### src/rtl/rca_seq_ctrl.sv
// rca_seq_ctrl: multi-precision add sequencer that time-shares one external
// WIDTH-bit ripple-carry adder, processing one slice per cycle from the LSB
// slice upwards and feeding each slice's carry-out into the next slice.
// Optional build macro: RCA_SEQ_SUB_EN adds a 'sub' input that turns the
// operation into op_a - op_b (two's complement, cout=1 means no borrow).
module rca_seq_ctrl #(
    parameter int WIDTH  = 8,
    parameter int NWORDS = 4
) (
    input  logic                    clk,
    input  logic                    rst_n,
    input  logic                    start,
    input  logic [WIDTH*NWORDS-1:0] op_a,
    input  logic [WIDTH*NWORDS-1:0] op_b,
    input  logic                    cin,
`ifdef RCA_SEQ_SUB_EN
    input  logic                    sub,
`endif
    output logic                    busy,
    output logic                    done,
    output logic [WIDTH*NWORDS-1:0] sum,
    output logic                    cout,
    output logic [WIDTH-1:0]        add_a,
    output logic [WIDTH-1:0]        add_b,
    output logic                    add_cin,
    input  logic [WIDTH-1:0]        add_sum,
    input  logic                    add_cout
);

    localparam int TW = WIDTH * NWORDS;
    localparam int IW = (NWORDS > 1) ? $clog2(NWORDS) : 1;
    localparam logic [IW-1:0] LAST_IDX = IW'(NWORDS - 1);

    localparam logic [1:0] IDLE = 2'd0;
    localparam logic [1:0] RUN  = 2'd1;
    localparam logic [1:0] DONE = 2'd2;

    logic [1:0]    state;
    logic [TW-1:0] a_reg;
    logic [TW-1:0] b_reg;
    logic [IW-1:0] idx;
    logic          carry;
    logic [TW-1:0] b_load;
    logic          c_load;

    // Choose the B operand and initial carry that get latched on an accepted start
    always_comb begin
        b_load = op_b;
        c_load = cin;
`ifdef RCA_SEQ_SUB_EN
        if (sub) begin
            b_load = ~op_b;
            c_load = 1'b1;
        end
`endif
    end

    // Sequencer: latch operands, walk the slices through the adder, then pulse done
    always_ff @(posedge clk or negedge rst_n) begin
        if (!rst_n) begin
            state <= IDLE;
            a_reg <= '0;
            b_reg <= '0;
            idx   <= '0;
            carry <= 1'b0;
            sum   <= '0;
            cout  <= 1'b0;
        end else begin
            case (state)
                IDLE: begin
                    if (start) begin
                        a_reg <= op_a;
                        b_reg <= b_load;
                        carry <= c_load;
                        idx   <= '0;
                        state <= RUN;
                    end
                end
                RUN: begin
                    sum[int'(idx)*WIDTH +: WIDTH] <= add_sum;
                    carry <= add_cout;
                    if (idx == LAST_IDX) begin
                        cout  <= add_cout;
                        idx   <= '0;
                        state <= DONE;
                    end else begin
                        idx <= idx + 1'b1;
                    end
                end
                DONE: begin
                    state <= IDLE;
                end
                default: begin
                    state <= IDLE;
                end
            endcase
        end
    end

    // Present the current slice to the external adder only while running
    always_comb begin
        add_a   = '0;
        add_b   = '0;
        add_cin = 1'b0;
        if (state == RUN) begin
            add_a   = a_reg[int'(idx)*WIDTH +: WIDTH];
            add_b   = b_reg[int'(idx)*WIDTH +: WIDTH];
            add_cin = carry;
        end
    end

    assign busy = (state != IDLE);
    assign done = (state == DONE);

endmodule
### config.mk
export PLATFORM = asap7
export DESIGN_NAME = rca_seq_ctrl
export DESIGN_NICKNAME = d
export VERILOG_FILES = /design/src/rtl/rca_seq_ctrl.sv
export SDC_FILE = /design/constraint.sdc
export NUM_CORES = 1
export LEC_CHECK = 0
export ABC_CLOCK_PERIOD_IN_PS = 285
export BUFFER_PORTS_ARGS = -buffer_cell BUFx2_ASAP7_75t_R
export CORE_ASPECT_RATIO = 1.25
export CORE_MARGIN = 2
export CORE_UTILIZATION = 51
export CORNER = WC
export CTS_BUF_LIST = BUFx8_ASAP7_75t_R
export DETAILED_ROUTE_END_ITERATION = 10
export GPL_TIMING_DRIVEN = 1
export HOLD_SLACK_MARGIN = 12.0
export PLACE_DENSITY = 0.88
export SETUP_SLACK_MARGIN = 30.0
export SYNTH_ARGS = -nofsm -noshare
export SYNTH_HDL_FRONTEND = slang
export SYNTH_SLANG_ARGS = --single-unit
### constraint.sdc
# times in ps, capacitances in fF
create_clock -name clk -period 285 [get_ports clk]
set_input_delay 28.5 -clock clk [delete_from_list [all_inputs] [get_ports clk]]
set_output_delay 28.5 -clock clk [all_outputs]
set_load 1 [all_outputs]
# After elaboration in Yosys (flattened, before gate mapping)
# Cells that the tools add are included.
# W data, S select, Z words.
[totals]
out_inout_bits = 52
wordCells = 37
romBits = 0
reg_bits = 102
mem_bits_rw = 0
input_bits = 77
n_memories = 0
latchBits = 0
[op_classes]
shifts = 4
multipliers = 0
reduce_logical = 7
n_lt_le_gt_ge = 0
div_mod_pow = 0
n_eq_ne = 5
bitwise = 0
muxes = 12
n_addsub = 2
[ops]
columns = ["op", "n"]
rows = [
  ["$shiftx A32 B6 Y8", 2],
  ["$neg A5 Y33", 1],
  ["$shift A8 B33 Y32 const A", 1],
  ["$shiftx A8 B33 Y32", 1],
  ["$bwmux W32", 1],
  ["$mux W8", 2],
  ["$mux W2", 4],
  ["$pmux W2 S2", 2],
  ["$reduce_and A2 Y1", 4],
  ["$eq A2 B2 Y1 const B", 2],
  ["$ne A2 B2 Y1 const B", 2],
  ["$reduce_bool A2 Y1", 2],
  ["$add A2 B1 Y2 const B", 1],
  ["$eq A2 B1 Y1 const B", 1],
  ["$logic_not A2 Y1", 1],
  ["$mux W1", 2],
  ["$pmux W1 S2", 1],
]

# Longest topological paths before layout
# Gate-level depths: netlist of run 1.
[depth]
depth_word = 3
depth_mapped = 6
mapped_depth_nobuf = 3

# Worst setup path after synthesis of run 1
# OpenSTA, ideal clock, no wires.
[synth_timing]
path_kind = "register to register"
start = "reg state[0]"
end = "reg sum[23]"
required_ps = 250.0
slack_ps = -34.0
stages_incl_launch_ff = 6
arrival_ps = 284.1
setup_ps = 35.0
path_buffers = 2
period_less_slack_ps = 319.0
cell_sequence = "DFFASRHQNx1 INVx1 BUFx3 BUFx3 AND5x1 AO21x1"
[synth_between]
elab_chain_len = 1
[synth_rtl]
columns = ["element", "line", "text"]
rows = [
  ["from (decl)", "38", "logic [1:0] state;"],
  ["from (signal assigned)", "61", "state <= IDLE;"],
  ["from (signal assigned)", "76", "state <= RUN;"],
  ["from (signal assigned)", "85", "state <= DONE;"],
  ["$eq A2 B1 Y1", "69", "case (state)"],
  ["to (signal, indexed assignment)", "80", "sum[int'(idx)*WIDTH +: WIDTH] <= add_sum;"],
  ["to (decl)", "21", "output logic [WIDTH*NWORDS-1:0] sum,"],
]
# Every way passes these cells.
# A chain may end at the register's enable or synchronous reset.

# Worst setup path in the final report of run 1
[layout_timing]
start = "reg idx[0]"
end = "out add_a[3]"
[layout_between]
elab_chain_len = 2
[layout_rtl]
columns = ["element", "line", "text"]
rows = [
  ["from (decl)", "41", "logic [IW-1:0] idx;"],
  ["from (signal assigned)", "87", "idx <= idx + 1'b1;"],
  ["$shiftx A32 B6 Y8", "106", "add_a = a_reg[int'(idx)*WIDTH +: WIDTH];"],
  ["$mux W8", "105", "if (state == RUN) begin"],
  ["to (decl)", "23", "output logic [WIDTH-1:0] add_a,"],
]
# Every way passes these cells.

==> flow_metrics.py, run 1 <==
metrics = {
    "placed_design": {
        "routabilityCongestion": 0.5836,
        "dp_hpwl_mm": 1.340,
        "io_buffers": 128,
        "pre_cts_slack_ps": -61.63,
        "dp_cells": 799,
    },
    "setup_path": {
        "cp_num_buf_inv": 3,
        "critPathLaunch": "idx[0]",
        "critical_path.slowest_cell": "DFFASRHQNx1",
        "startpoint_type": "flop",
        "critPathKind": "reg2out",
        "cp.depth": 5,
        "reg2reg_to": "sum[29]",
        "crit_fanout": 18,
        "reg2reg_slack_ps": -98,
        "critPathArrivalTime_ps": 402,
        "rr_startpoint": "state[1]",
        "critPathTopFamily": "buffers and inverters",
        "worstPathCellList": "BUFx6f -> INVx13 -> NAND2x1 -> AO33x2 -> BUFx2",
        "slowest_delay_ps": 110,
        "crit_path_end_kind": "output port",
        "crit_required_ps": 257,
        "reg2regPathDepth": 8,
        "crit_path_end": "add_a[3]",
    },
    "floorplanning": {
        "die_h_um": 17.36,
        "die_area_um2": 255.0,
        "coreArea_um2": 137.2,
        "core.rowCount": 48,
        "pin_count": 129,
        "start_util_pct": 53.08,
        "die_w_um": 14.69,
    },
    "cells_and_area": {
        "nets": 1012,
        "fillCellCount": 425,
        "fin_cells": 1036,
        "post_route_cells_drive_above_1_share_pct": 50.96,
        "diodes": 0,
        "utilization_pct": 84.45,
        "area_growth_pct": 59.09,
    },
    "clock_tree": {
        "cts-root-buf": "BUFx8",
        "cts_tree": "built",
        "clkLatencyLatePin_ps": 81,
        "path_clk_slew_ps": 30,
        "cts-htree-levels": 3,
        "cts.path.max_buffers": 2,
        "cts_sinks": 102,
        "numCtsBuffers": 9,
    },
    "route": {
        "route.detailed.drc": 0,
        "routed_wl_mm": 2.590,
        "dr.pass1.iters": 4,
        "wl_per_cell_um": 2.500,
        "postRouteAntennaNets": 0,
        "via_per_inst": 7.023,
        "drt_iter0_markers": 206,
        "num_vias": 7276,
    },
    "run_status": {
        "status": "complete, but fails checks",
        "violations": "negative setup slack",
    },
    "logic_synthesis": {
        "yosys.area.top_type": "DFFASRHQNx1",
        "synthTopCellsByArea": "DFFASRHQNx1 (53%), AO21x1 (12%), NOR2x1 (8.0%), NAND2x1 (7.8%), AO33x2 (3.2%)",
        "yosysMostFrequentCell": "DFFASRHQNx1",
        "syn_area_um2": 72.81,
        "netlist_top_cells_count": "DFFASRHQNx1 (102), AO21x1 (97), NOR2x1 (67)",
        "yosys.area.top_type_share_pct": 53.10,
        "synth_cell_type_count": 29,
        "syn_inst": 477,
        "ys_async_sr_fraction_pct": 100.0,
        "synth.avg_cell_area_um2": 0.1526,
        "seq_area_frac_synth_pct": 53.10,
        "ys_ff_latch": 102,
        "yosys_warnings": 1,
        "ys.flop_type": "DFFASRHQNx1",
    },
    "sta": {
        "hold_viol_final": 0,
        "finClkSkew_ps": 4.774,
        "rsz0062_at_grt": "yes",
        "fmax_ghz": 2.325,
        "setup-violations-final": 121,
        "finalCriticalPeriod_ps": 430.0,
        "slew_viol_final": 0,
        "worstMarginPinSlew_ps": 180.6,
        "slew_headroom_pct": 43.57,
        "hold_ws_ps": 25.41,
        "worst_slack_ps": -145.0,
        "min_period_over_period_pct": 150.9,
    },
    "power": {
        "powerDensity_nw_per_um2": 19140,
        "p_leak_nw": 1272,
        "total_power_mw": 2.217,
        "vdd_ir_drop_max_mv": 10.35,
    },
    "global_routing": {
        "overflow": 0,
        "grt_max_degree": 30,
        "grt_pass1_wl_mm": 3.604,
        "grt_pass1_vias": 6620,
        "grt_usage_pct": 11.22,
    },
    "run": {
        "maxCapViolations": 0,
    },
    "worst_hold_path": {
        "hold_path.class": "in2reg",
    },
}
how the worst min path moves through the flow:
| stage | endpoint | cells past startpoint | slack (ps) | startpoint |
|---|---|---|---|---|
| 2_1_floorplan | a_reg[0] | 0 | 0.3 | rst_n |
| 3_3_place_gp | sum[25] | 1 | 57 | rst_n |
| 3_5_place_dp | sum[25] | 1 | 57 | rst_n |
| 4_1_cts | carry | 3 | 24 | cin |
| 5_1_grt | a_reg[25] | 4 | 24 | op_a[25] |
| 6_report | carry | 3 | 25 | cin |
logic make-up after synthesis:
logic type / count (synthesis) / share of synthesized area, %
AOI/OAI and AO/OA: 119 / 15.84
buffers and inverters: 76 / 8.430
DFF: 102 / 53.10
other: 1 / 0.06007
and+or+nand+nor: 179 / 22.57
worst register-to-register path, stage by stage (launching register included):
cell and delay [ps]:
DFFASRHQNx1 108, BUFx3 44, BUFx6f 27, BUFx12f 25, INVx5 10, BUFx6f 25
OR4x1 63, BUFx3 43, AO21x1 35
metrics by stage:
stage	cell area, um2	setup TNS (ps)
after floorplan	78.16	-2433
after global placement	88.89	-3716
after detailed placement	88.89	-4282
after CTS	112.4	-9458
after global routing	115.8	-11277
final	115.8	-10665
report_power, final:
| part | switching, mW | total, mW | internal (mW) |
|---|---|---|---|
| clock | 0.131 | 0.228 | 0.0967 |
| combinational | 0.580 | 1.28 | 0.696 |
| sequential | 0.152 | 0.712 | 0.560 |
cell usage in the layout, fill, tap and decap left out, types with 3 or more instances in the layout:
| cell | Yosys | layout |
|---|---|---|
| INVx1 | 37 | 35 |
| BUFx4f | 1 | 3 |
| AND2x4 | 1 | 3 |
| BUFx8 | 0 | 9 |
| TIEHIx1 | 1 | 102 |
| BUFx6f | 4 | 32 |
| INVx5 | 0 | 4 |
| AND4x1 | 17 | 17 |
| NOR2x2 | 0 | 47 |
| BUFx2 | 9 | 281 |
| AND3x4 | 1 | 6 |
| BUFx12f | 6 | 14 |
| NAND2x1 | 65 | 64 |
| AND3x1 | 10 | 9 |
| AO21x1 | 97 | 97 |
| AND5x1 | 8 | 8 |
| NOR2x1 | 67 | 20 |
| BUFx3 | 16 | 43 |
| DFFASRHQNx1 | 102 | 102 |
| OR3x1 | 3 | 3 |
| AO33x2 | 16 | 16 |
metal layers:
metal  wire, um  global-route usage [%]  up-vias
M1            -                       -     2429
M2          707                   21.81     3853
M3         1374                   24.65      849
M4          361                   3.611      143
M5          146                   4.266        2
M6            0                       0        0
M7            0                       0        -
layout make-up:
cell class | instances | area, um2 | area share [%]
Timing Repair inverter | 1 | 0.1458 | 0.1259
Timing Repair Buffer | 375 | 33.15 | 28.62
Multi-Input combinational cell | 304 | 32.09 | 27.70
Clock buffer | 9 | 1.575 | 1.359
Sequential cell | 102 | 38.67 | 33.38
Tap cell | 96 | 2.799 | 2.417
Tie cell | 102 | 4.461 | 3.851
Clock inverter | 7 | 0.9040 | 0.7804
Inverter | 40 | 2.041 | 1.762
timing repair:
action	in CTS	in global routing
gates resized for setup	139	47
hold buffers	140	0
gates cloned	23	1
pin swaps	34	10
setup buffers	36	21
endpoints found under the setup margin	143	154
hold endpoints to repair	114	0
No activity file was read; power rests on OpenSTA's default activity.
==> run 2, diff against run 1 <==
- BUFFER_PORTS_ARGS: -buffer_cell BUFx2_ASAP7_75t_R -> -buffer_cell BUFx3_ASAP7_75t_R
==> run 2 against run 1 <==
The flow still finishes with violations (negative setup slack). Critical path type unchanged. Total power grew 3.3%. First-iteration DRC count rose by 14%. Via count fell by 2.0%.
==> flow_metrics.py, run 2 (synthesis gave the netlist of run 1 again) <==
metrics = {
    "cells_and_area": {
        "area_growth_pct": 62.67,
        "fin_cells": 1030,
        "final_cell_mix": "BUFx2 (180), BUFx3 (131), DFFASRHQNx1 (102), TIEHIx1 (102), AO21x1 (97)",
        "post_route_cells_drive_above_1_share_pct": 52.57,
        "utilization_pct": 86.35,
        "diodes": 0,
        "nets": 1006,
        "layout_commonest_cell": "BUFx2",
    },
    "setup_path": {
        "critPathKind": "reg2out",
        "crit_required_ps": 257,
        "worstPathCellList": "BUFx6f -> INVx13 -> NAND2x1 -> AO33x2 -> BUFx3",
        "crit_fanout": 18,
        "slowest_delay_ps": 110,
        "critPathLaunch": "idx[0]",
        "startpoint_type": "flop",
        "rr_startpoint": "state[0]",
        "crit_path_end_kind": "output port",
        "critPathArrivalTime_ps": 397,
        "critical_path.slowest_cell": "DFFASRHQNx1",
    },
    "placed_design": {
        "routabilityCongestion": 0.5771,
        "io_buffers": 128,
        "dp_hpwl_mm": 1.349,
        "dp_cells": 799,
    },
    "route": {
        "postRouteAntennaNets": 0,
        "drt_iter0_markers": 234,
        "via_per_inst": 6.924,
        "dr.pass1.iters": 6,
        "route.detailed.drc": 0,
        "wl_per_cell_um": 2.600,
        "num_vias": 7132,
        "routed_wl_mm": 2.678,
    },
    "global_routing": {
        "overflow": 0,
        "grt_usage_pct": 10.70,
        "grt_max_degree": 29,
        "grt_pass1_vias": 6246,
        "grt_pass1_wl_mm": 3.461,
    },
    "power": {
        "p_leak_nw": 1361,
        "powerDensity_nw_per_um2": 19340,
        "vdd_ir_drop_max_mv": 9.773,
    },
    "clock_tree": {
        "clkLatencyLatePin_ps": 78,
        "cts_tree": "built",
        "cts-htree-levels": 3,
        "numCtsBuffers": 9,
        "path_clk_slew_ps": 31,
        "cts.path.max_buffers": 2,
        "cts_sinks": 102,
        "cts-root-buf": "BUFx8",
    },
    "sta": {
        "worst_slack_ps": -140.3,
        "finalCriticalPeriod_ps": 425.3,
        "slew_viol_final": 0,
        "rsz0062_at_grt": "yes",
        "tns_ps": -12260,
        "setup-violations-final": 121,
        "slew_headroom_pct": 43.64,
        "fmax_ghz": 2.352,
        "hold_ws_ps": 12.13,
        "hold_viol_final": 0,
        "min_period_over_period_pct": 149.2,
        "finClkSkew_ps": 4.029,
        "worstMarginPinSlew_ps": 180.4,
    },
    "floorplanning": {
        "coreArea_um2": 137.2,
        "core.rowCount": 48,
        "pin_count": 129,
        "start_util_pct": 53.08,
        "die_h_um": 17.36,
        "die_w_um": 14.69,
        "die_area_um2": 255.0,
    },
    "worst_hold_path": {
        "hold_path.class": "in2async",
    },
    "run_status": {
        "violations": "negative setup slack",
        "status": "complete, but fails checks",
    },
    "run": {
        "maxCapViolations": 0,
    },
}
==> run 2: cell type report <==
cell class / count / area (um2)
flip-flops and latches: 102 / 38.67
repair buffers: 370 / 34.98
multi-input cells: 303 / 32.76
fillers: 367 / 18.72
tie cells: 102 / 4.461
well taps: 96 / 2.799
clock buffers: 13 / 2.274
inverters: 40 / 2.114
clock inverters: 3 / 0.2041
repair inverters: 1 / 0.1895
==> run 2: final timing paths <==
path | end | cells after the start | slack, ps
worst max-delay path | add_a[6] | 5 | -140
worst min-delay path | b_reg[31] | 3 | 12
worst max register to register | a_reg[15] | 8 | -113
worst min register to register | sum[27] | 2 | 104
max in group asynchronous | a_reg[23] | 3 | 187
min in group clk | carry | 3 | 26
==> run 2: stage by stage <==
step                instance area [um2]  worst slack, ps  power (mW)
finish                            118.4           -140.3       2.291
global route                      118.4           -149.8       2.344
CTS                               111.3           -124.9       2.049
detailed placement                90.75           -55.60       1.615
global placement                  90.75           -49.08       1.595
floorplan                         78.16           -30.55       1.395
==> run 2: timing repair <==
item | CTS | global route
gates cloned | 18 | 4
endpoints found under the setup margin | 121 | 153
resized for setup | 104 | 79
pin swaps | 30 | 15
hold buffers | 140 | 0
hold endpoints to repair | 117 | 0
setup buffers | 14 | 39
==> run 2: metal layers <==
| layer | wire length (um) | vias to the layer above | GRT usage (%) |
|---|---|---|---|
| M1 | - | 2415 | - |
| M2 | 729 | 3817 | 20.99 |
| M3 | 1435 | 786 | 23.63 |
| M4 | 374 | 114 | 3.783 |
| M5 | 139 | 0 | 3.391 |
| M6 | 0 | 0 | 0 |
| M7 | 0 | - | 0 |
==> run 2: worst max-delay path, delay by kind of cell, from the launching register on <==
family | cells | cell delay [ps]
DFF | 1 | 110
and+or+nand+nor | 1 | 21
AOI/OAI and AO/OA | 1 | 67
buffers and inverters | 3 | 113
==> run 2: power by group <==
group | leakage (nW) | switching [mW] | internal (mW)
combinational | 1080 | 0.595 | 0.738
clock | 45.7 | 0.111 | 0.124
sequential | 235 | 0.160 | 0.561
total | 1360 | 0.867 | 1.42
==> run 3, diff against run 2 <==
- ABC_CLOCK_PERIOD_IN_PS: 285 -> 410
- BUFFER_PORTS_ARGS: -buffer_cell BUFx3_ASAP7_75t_R -> -buffer_cell BUFx2_ASAP7_75t_R
- CORE_UTILIZATION: 51 -> 57
- PLACE_DENSITY: 0.88 -> 0.92
- clock period: 285 -> 410 ps (I/O delays scaled with it)
==> run 3 against run 2 <==
The flow still finishes with violations (negative setup slack). Largest power group unchanged. Worst hold slack gained 3.5 ps. Critical path type unchanged. Utilization shrank 7.3 points. Die area is 7.9% lower. Routed wire length decreased by 27%. Critical path depth unchanged.
==> flow_metrics.py, run 3 (synthesis gave the netlist of run 1 again) <==
metrics = {
    "run_status": {
        "status": "complete, but fails checks",
        "violations": "negative setup slack",
    },
    "sta": {
        "rsz0062_at_grt": "yes",
        "finalCriticalPeriod_ps": 430.2,
        "fmax_ghz": 2.324,
        "finClkSkew_ps": 4.166,
        "hold_viol_final": 0,
        "worstMarginPinSlew_ps": 182.7,
        "worst_slack_ps": -20.24,
        "slew_viol_final": 0,
        "min_period_over_period_pct": 104.9,
        "slew_headroom_pct": 42.90,
        "setup-violations-final": 16,
    },
    "route": {
        "routed-wl-m3_mm": 1.010,
        "routed_wl_mm": 1.945,
        "via_per_inst": 6.802,
        "wl_per_cell_um": 2.200,
        "dr.pass1.iters": 4,
        "route.m4.wl_um": 232,
        "drt_iter0_markers": 200,
        "route.detailed.drc": 0,
        "wl_m2_um": 605,
        "num_vias": 6013,
        "postRouteAntennaNets": 0,
    },
    "cells_and_area": {
        "finalInstanceArea_um2": 98.56,
        "fillCellCount": 536,
        "fin_cells": 884,
        "diodes": 0,
        "nets": 864,
        "regArea_um2": 38.67,
        "layout_commonest_cell": "BUFx2",
        "multi_input_area_um2": 29.38,
        "area_growth_pct": 35.36,
        "final_cell_mix": "BUFx2 (185), DFFASRHQNx1 (102), TIEHIx1 (102)",
        "post_route_cells_drive_above_1_share_pct": 36.74,
    },
    "clock_tree": {
        "path_clk_slew_ps": 30,
        "cts-htree-levels": 3,
        "numCtsBuffers": 9,
        "cts_tree": "built",
        "clkLatencyLatePin_ps": 77,
        "cts_sinks": 102,
        "cts-root-buf": "BUFx8",
        "cts.path.max_buffers": 2,
    },
    "setup_path": {
        "crit_required_ps": 369,
        "startpoint_type": "flop",
        "critPathArrivalTime_ps": 389,
        "critPathKind": "reg2out",
        "crit_fanout": 11,
        "crit_path_end_kind": "output port",
    },
    "placed_design": {
        "dp_hpwl_mm": 1.318,
        "placed_cell_area_um2": 87.07,
        "io_buffers": 128,
        "dp_cells": 782,
        "routabilityCongestion": 0.5818,
    },
    "global_routing": {
        "grt_pass1_wl_mm": 2.900,
        "grt_pass1_vias": 5451,
        "overflow": 0,
        "grt_max_degree": 52,
        "grt_usage_pct": 9.551,
    },
    "floorplanning": {
        "coreArea_um2": 124.7,
        "core.rowCount": 46,
        "start_util_pct": 58.37,
        "die_area_um2": 234.7,
        "die_w_um": 14.11,
        "pin_count": 129,
        "die_h_um": 16.64,
    },
    "power": {
        "vdd_ir_drop_max_mv": 5.168,
        "powerDensity_nw_per_um2": 13360,
        "total_power_mw": 1.317,
        "p_leak_nw": 930.4,
    },
    "run": {
        "maxCapViolations": 0,
    },
    "worst_hold_path": {
        "hold_path.class": "in2reg",
    },
}
-- run 3: cell types whose count changed in the layout (fill, tap and decap cells not counted), moves of 2 or more --
cell / before / now
BUFx3: 131 / 23
NOR2x1: 6 / 66
NOR2x2: 61 / 2
BUFx6f: 37 / 12
BUFx12f: 17 / 5
NAND2x1: 63 / 57
NAND2x2: 3 / 9
BUFx2: 180 / 185
BUFx8: 13 / 9
INVx1: 32 / 36
AND3x4: 5 / 3
INVx2: 5 / 3
INVx5: 1 / 3
-- run 3: through the flow --
| step | setup WS (ps) | hold WS, ps | utilization [%] | setup TNS [ps] |
|---|---|---|---|---|
| final | -20.24 | 15.63 | 79.01 | -200.1 |
| after global routing | -26.69 | 13.18 | 79.01 | -369.2 |
| after CTS | -12.85 | 12.30 | 77.28 | -183.4 |
| after detailed placement | 26.29 | 77.56 | 69.80 | 0 |
| after global placement | 30.69 | 77.19 | 69.80 | 0 |
| after floorplan | 83.48 | 12.75 | - | 0 |
-- run 3: cell type report --
class	instances	share of cell area, %
clock buffer	9	1.598
clock inverter	7	0.6065
inverter	40	1.908
multi-input combinational	302	29.81
sequential	102	39.23
tap	92	2.722
tie	102	4.527
timing repair buffer	230	19.60
-- run 3: power by group --
group / internal (mW) / leakage [nW] / switching (mW)
Clock: 0.0653 / 39.2 / 0.0809
Sequential: 0.390 / 235 / 0.0822
Combinational: 0.360 / 656 / 0.338
Total: 0.815 / 930 / 0.501
-- run 3: path summary, 6_finish.rpt --
check	startpoint	endpoint	slack (ps)	depth (start not counted)
max	idx[0]	add_a[4]	-20	5
min	op_b[13]	b_reg[13]	16	3
max reg2reg	state[1]	sum[0]	27	7
min reg2reg	sum[23]	sum[23]	100	2
max in group asynchronous	rst_n	a_reg[25]	258	3
min in group asynchronous	rst_n	sum[10]	18	2
-- run 3: what timing repair did --
item,in CTS,in global routing
gates cloned,5,4
endpoints found under the setup margin,18,47
pin swaps,0,28
hold buffers,65,1
resized for setup,36,42
hold endpoints to repair,112,1
setup buffers,9,2
-- run 3: worst max-delay path, cell delays in order, from the launching register on --
cell and delay [ps]:
DFFASRHQNx1 107, INVx3 41, BUFx12f 41, NAND2x1 18, AO33x2 66, BUFx2 34
-- run 3: routing by layer --
layer | up-vias | share of wire [%] | GRT usage, %
M7 | - | 0 | 0
M6 | 0 | 0 | 0
M5 | 2 | 5.0 | 3.660
M4 | 89 | 12 | 2.761
M3 | 548 | 52 | 20.30
M2 | 3244 | 31 | 19.69
M1 | 2130 | - | -
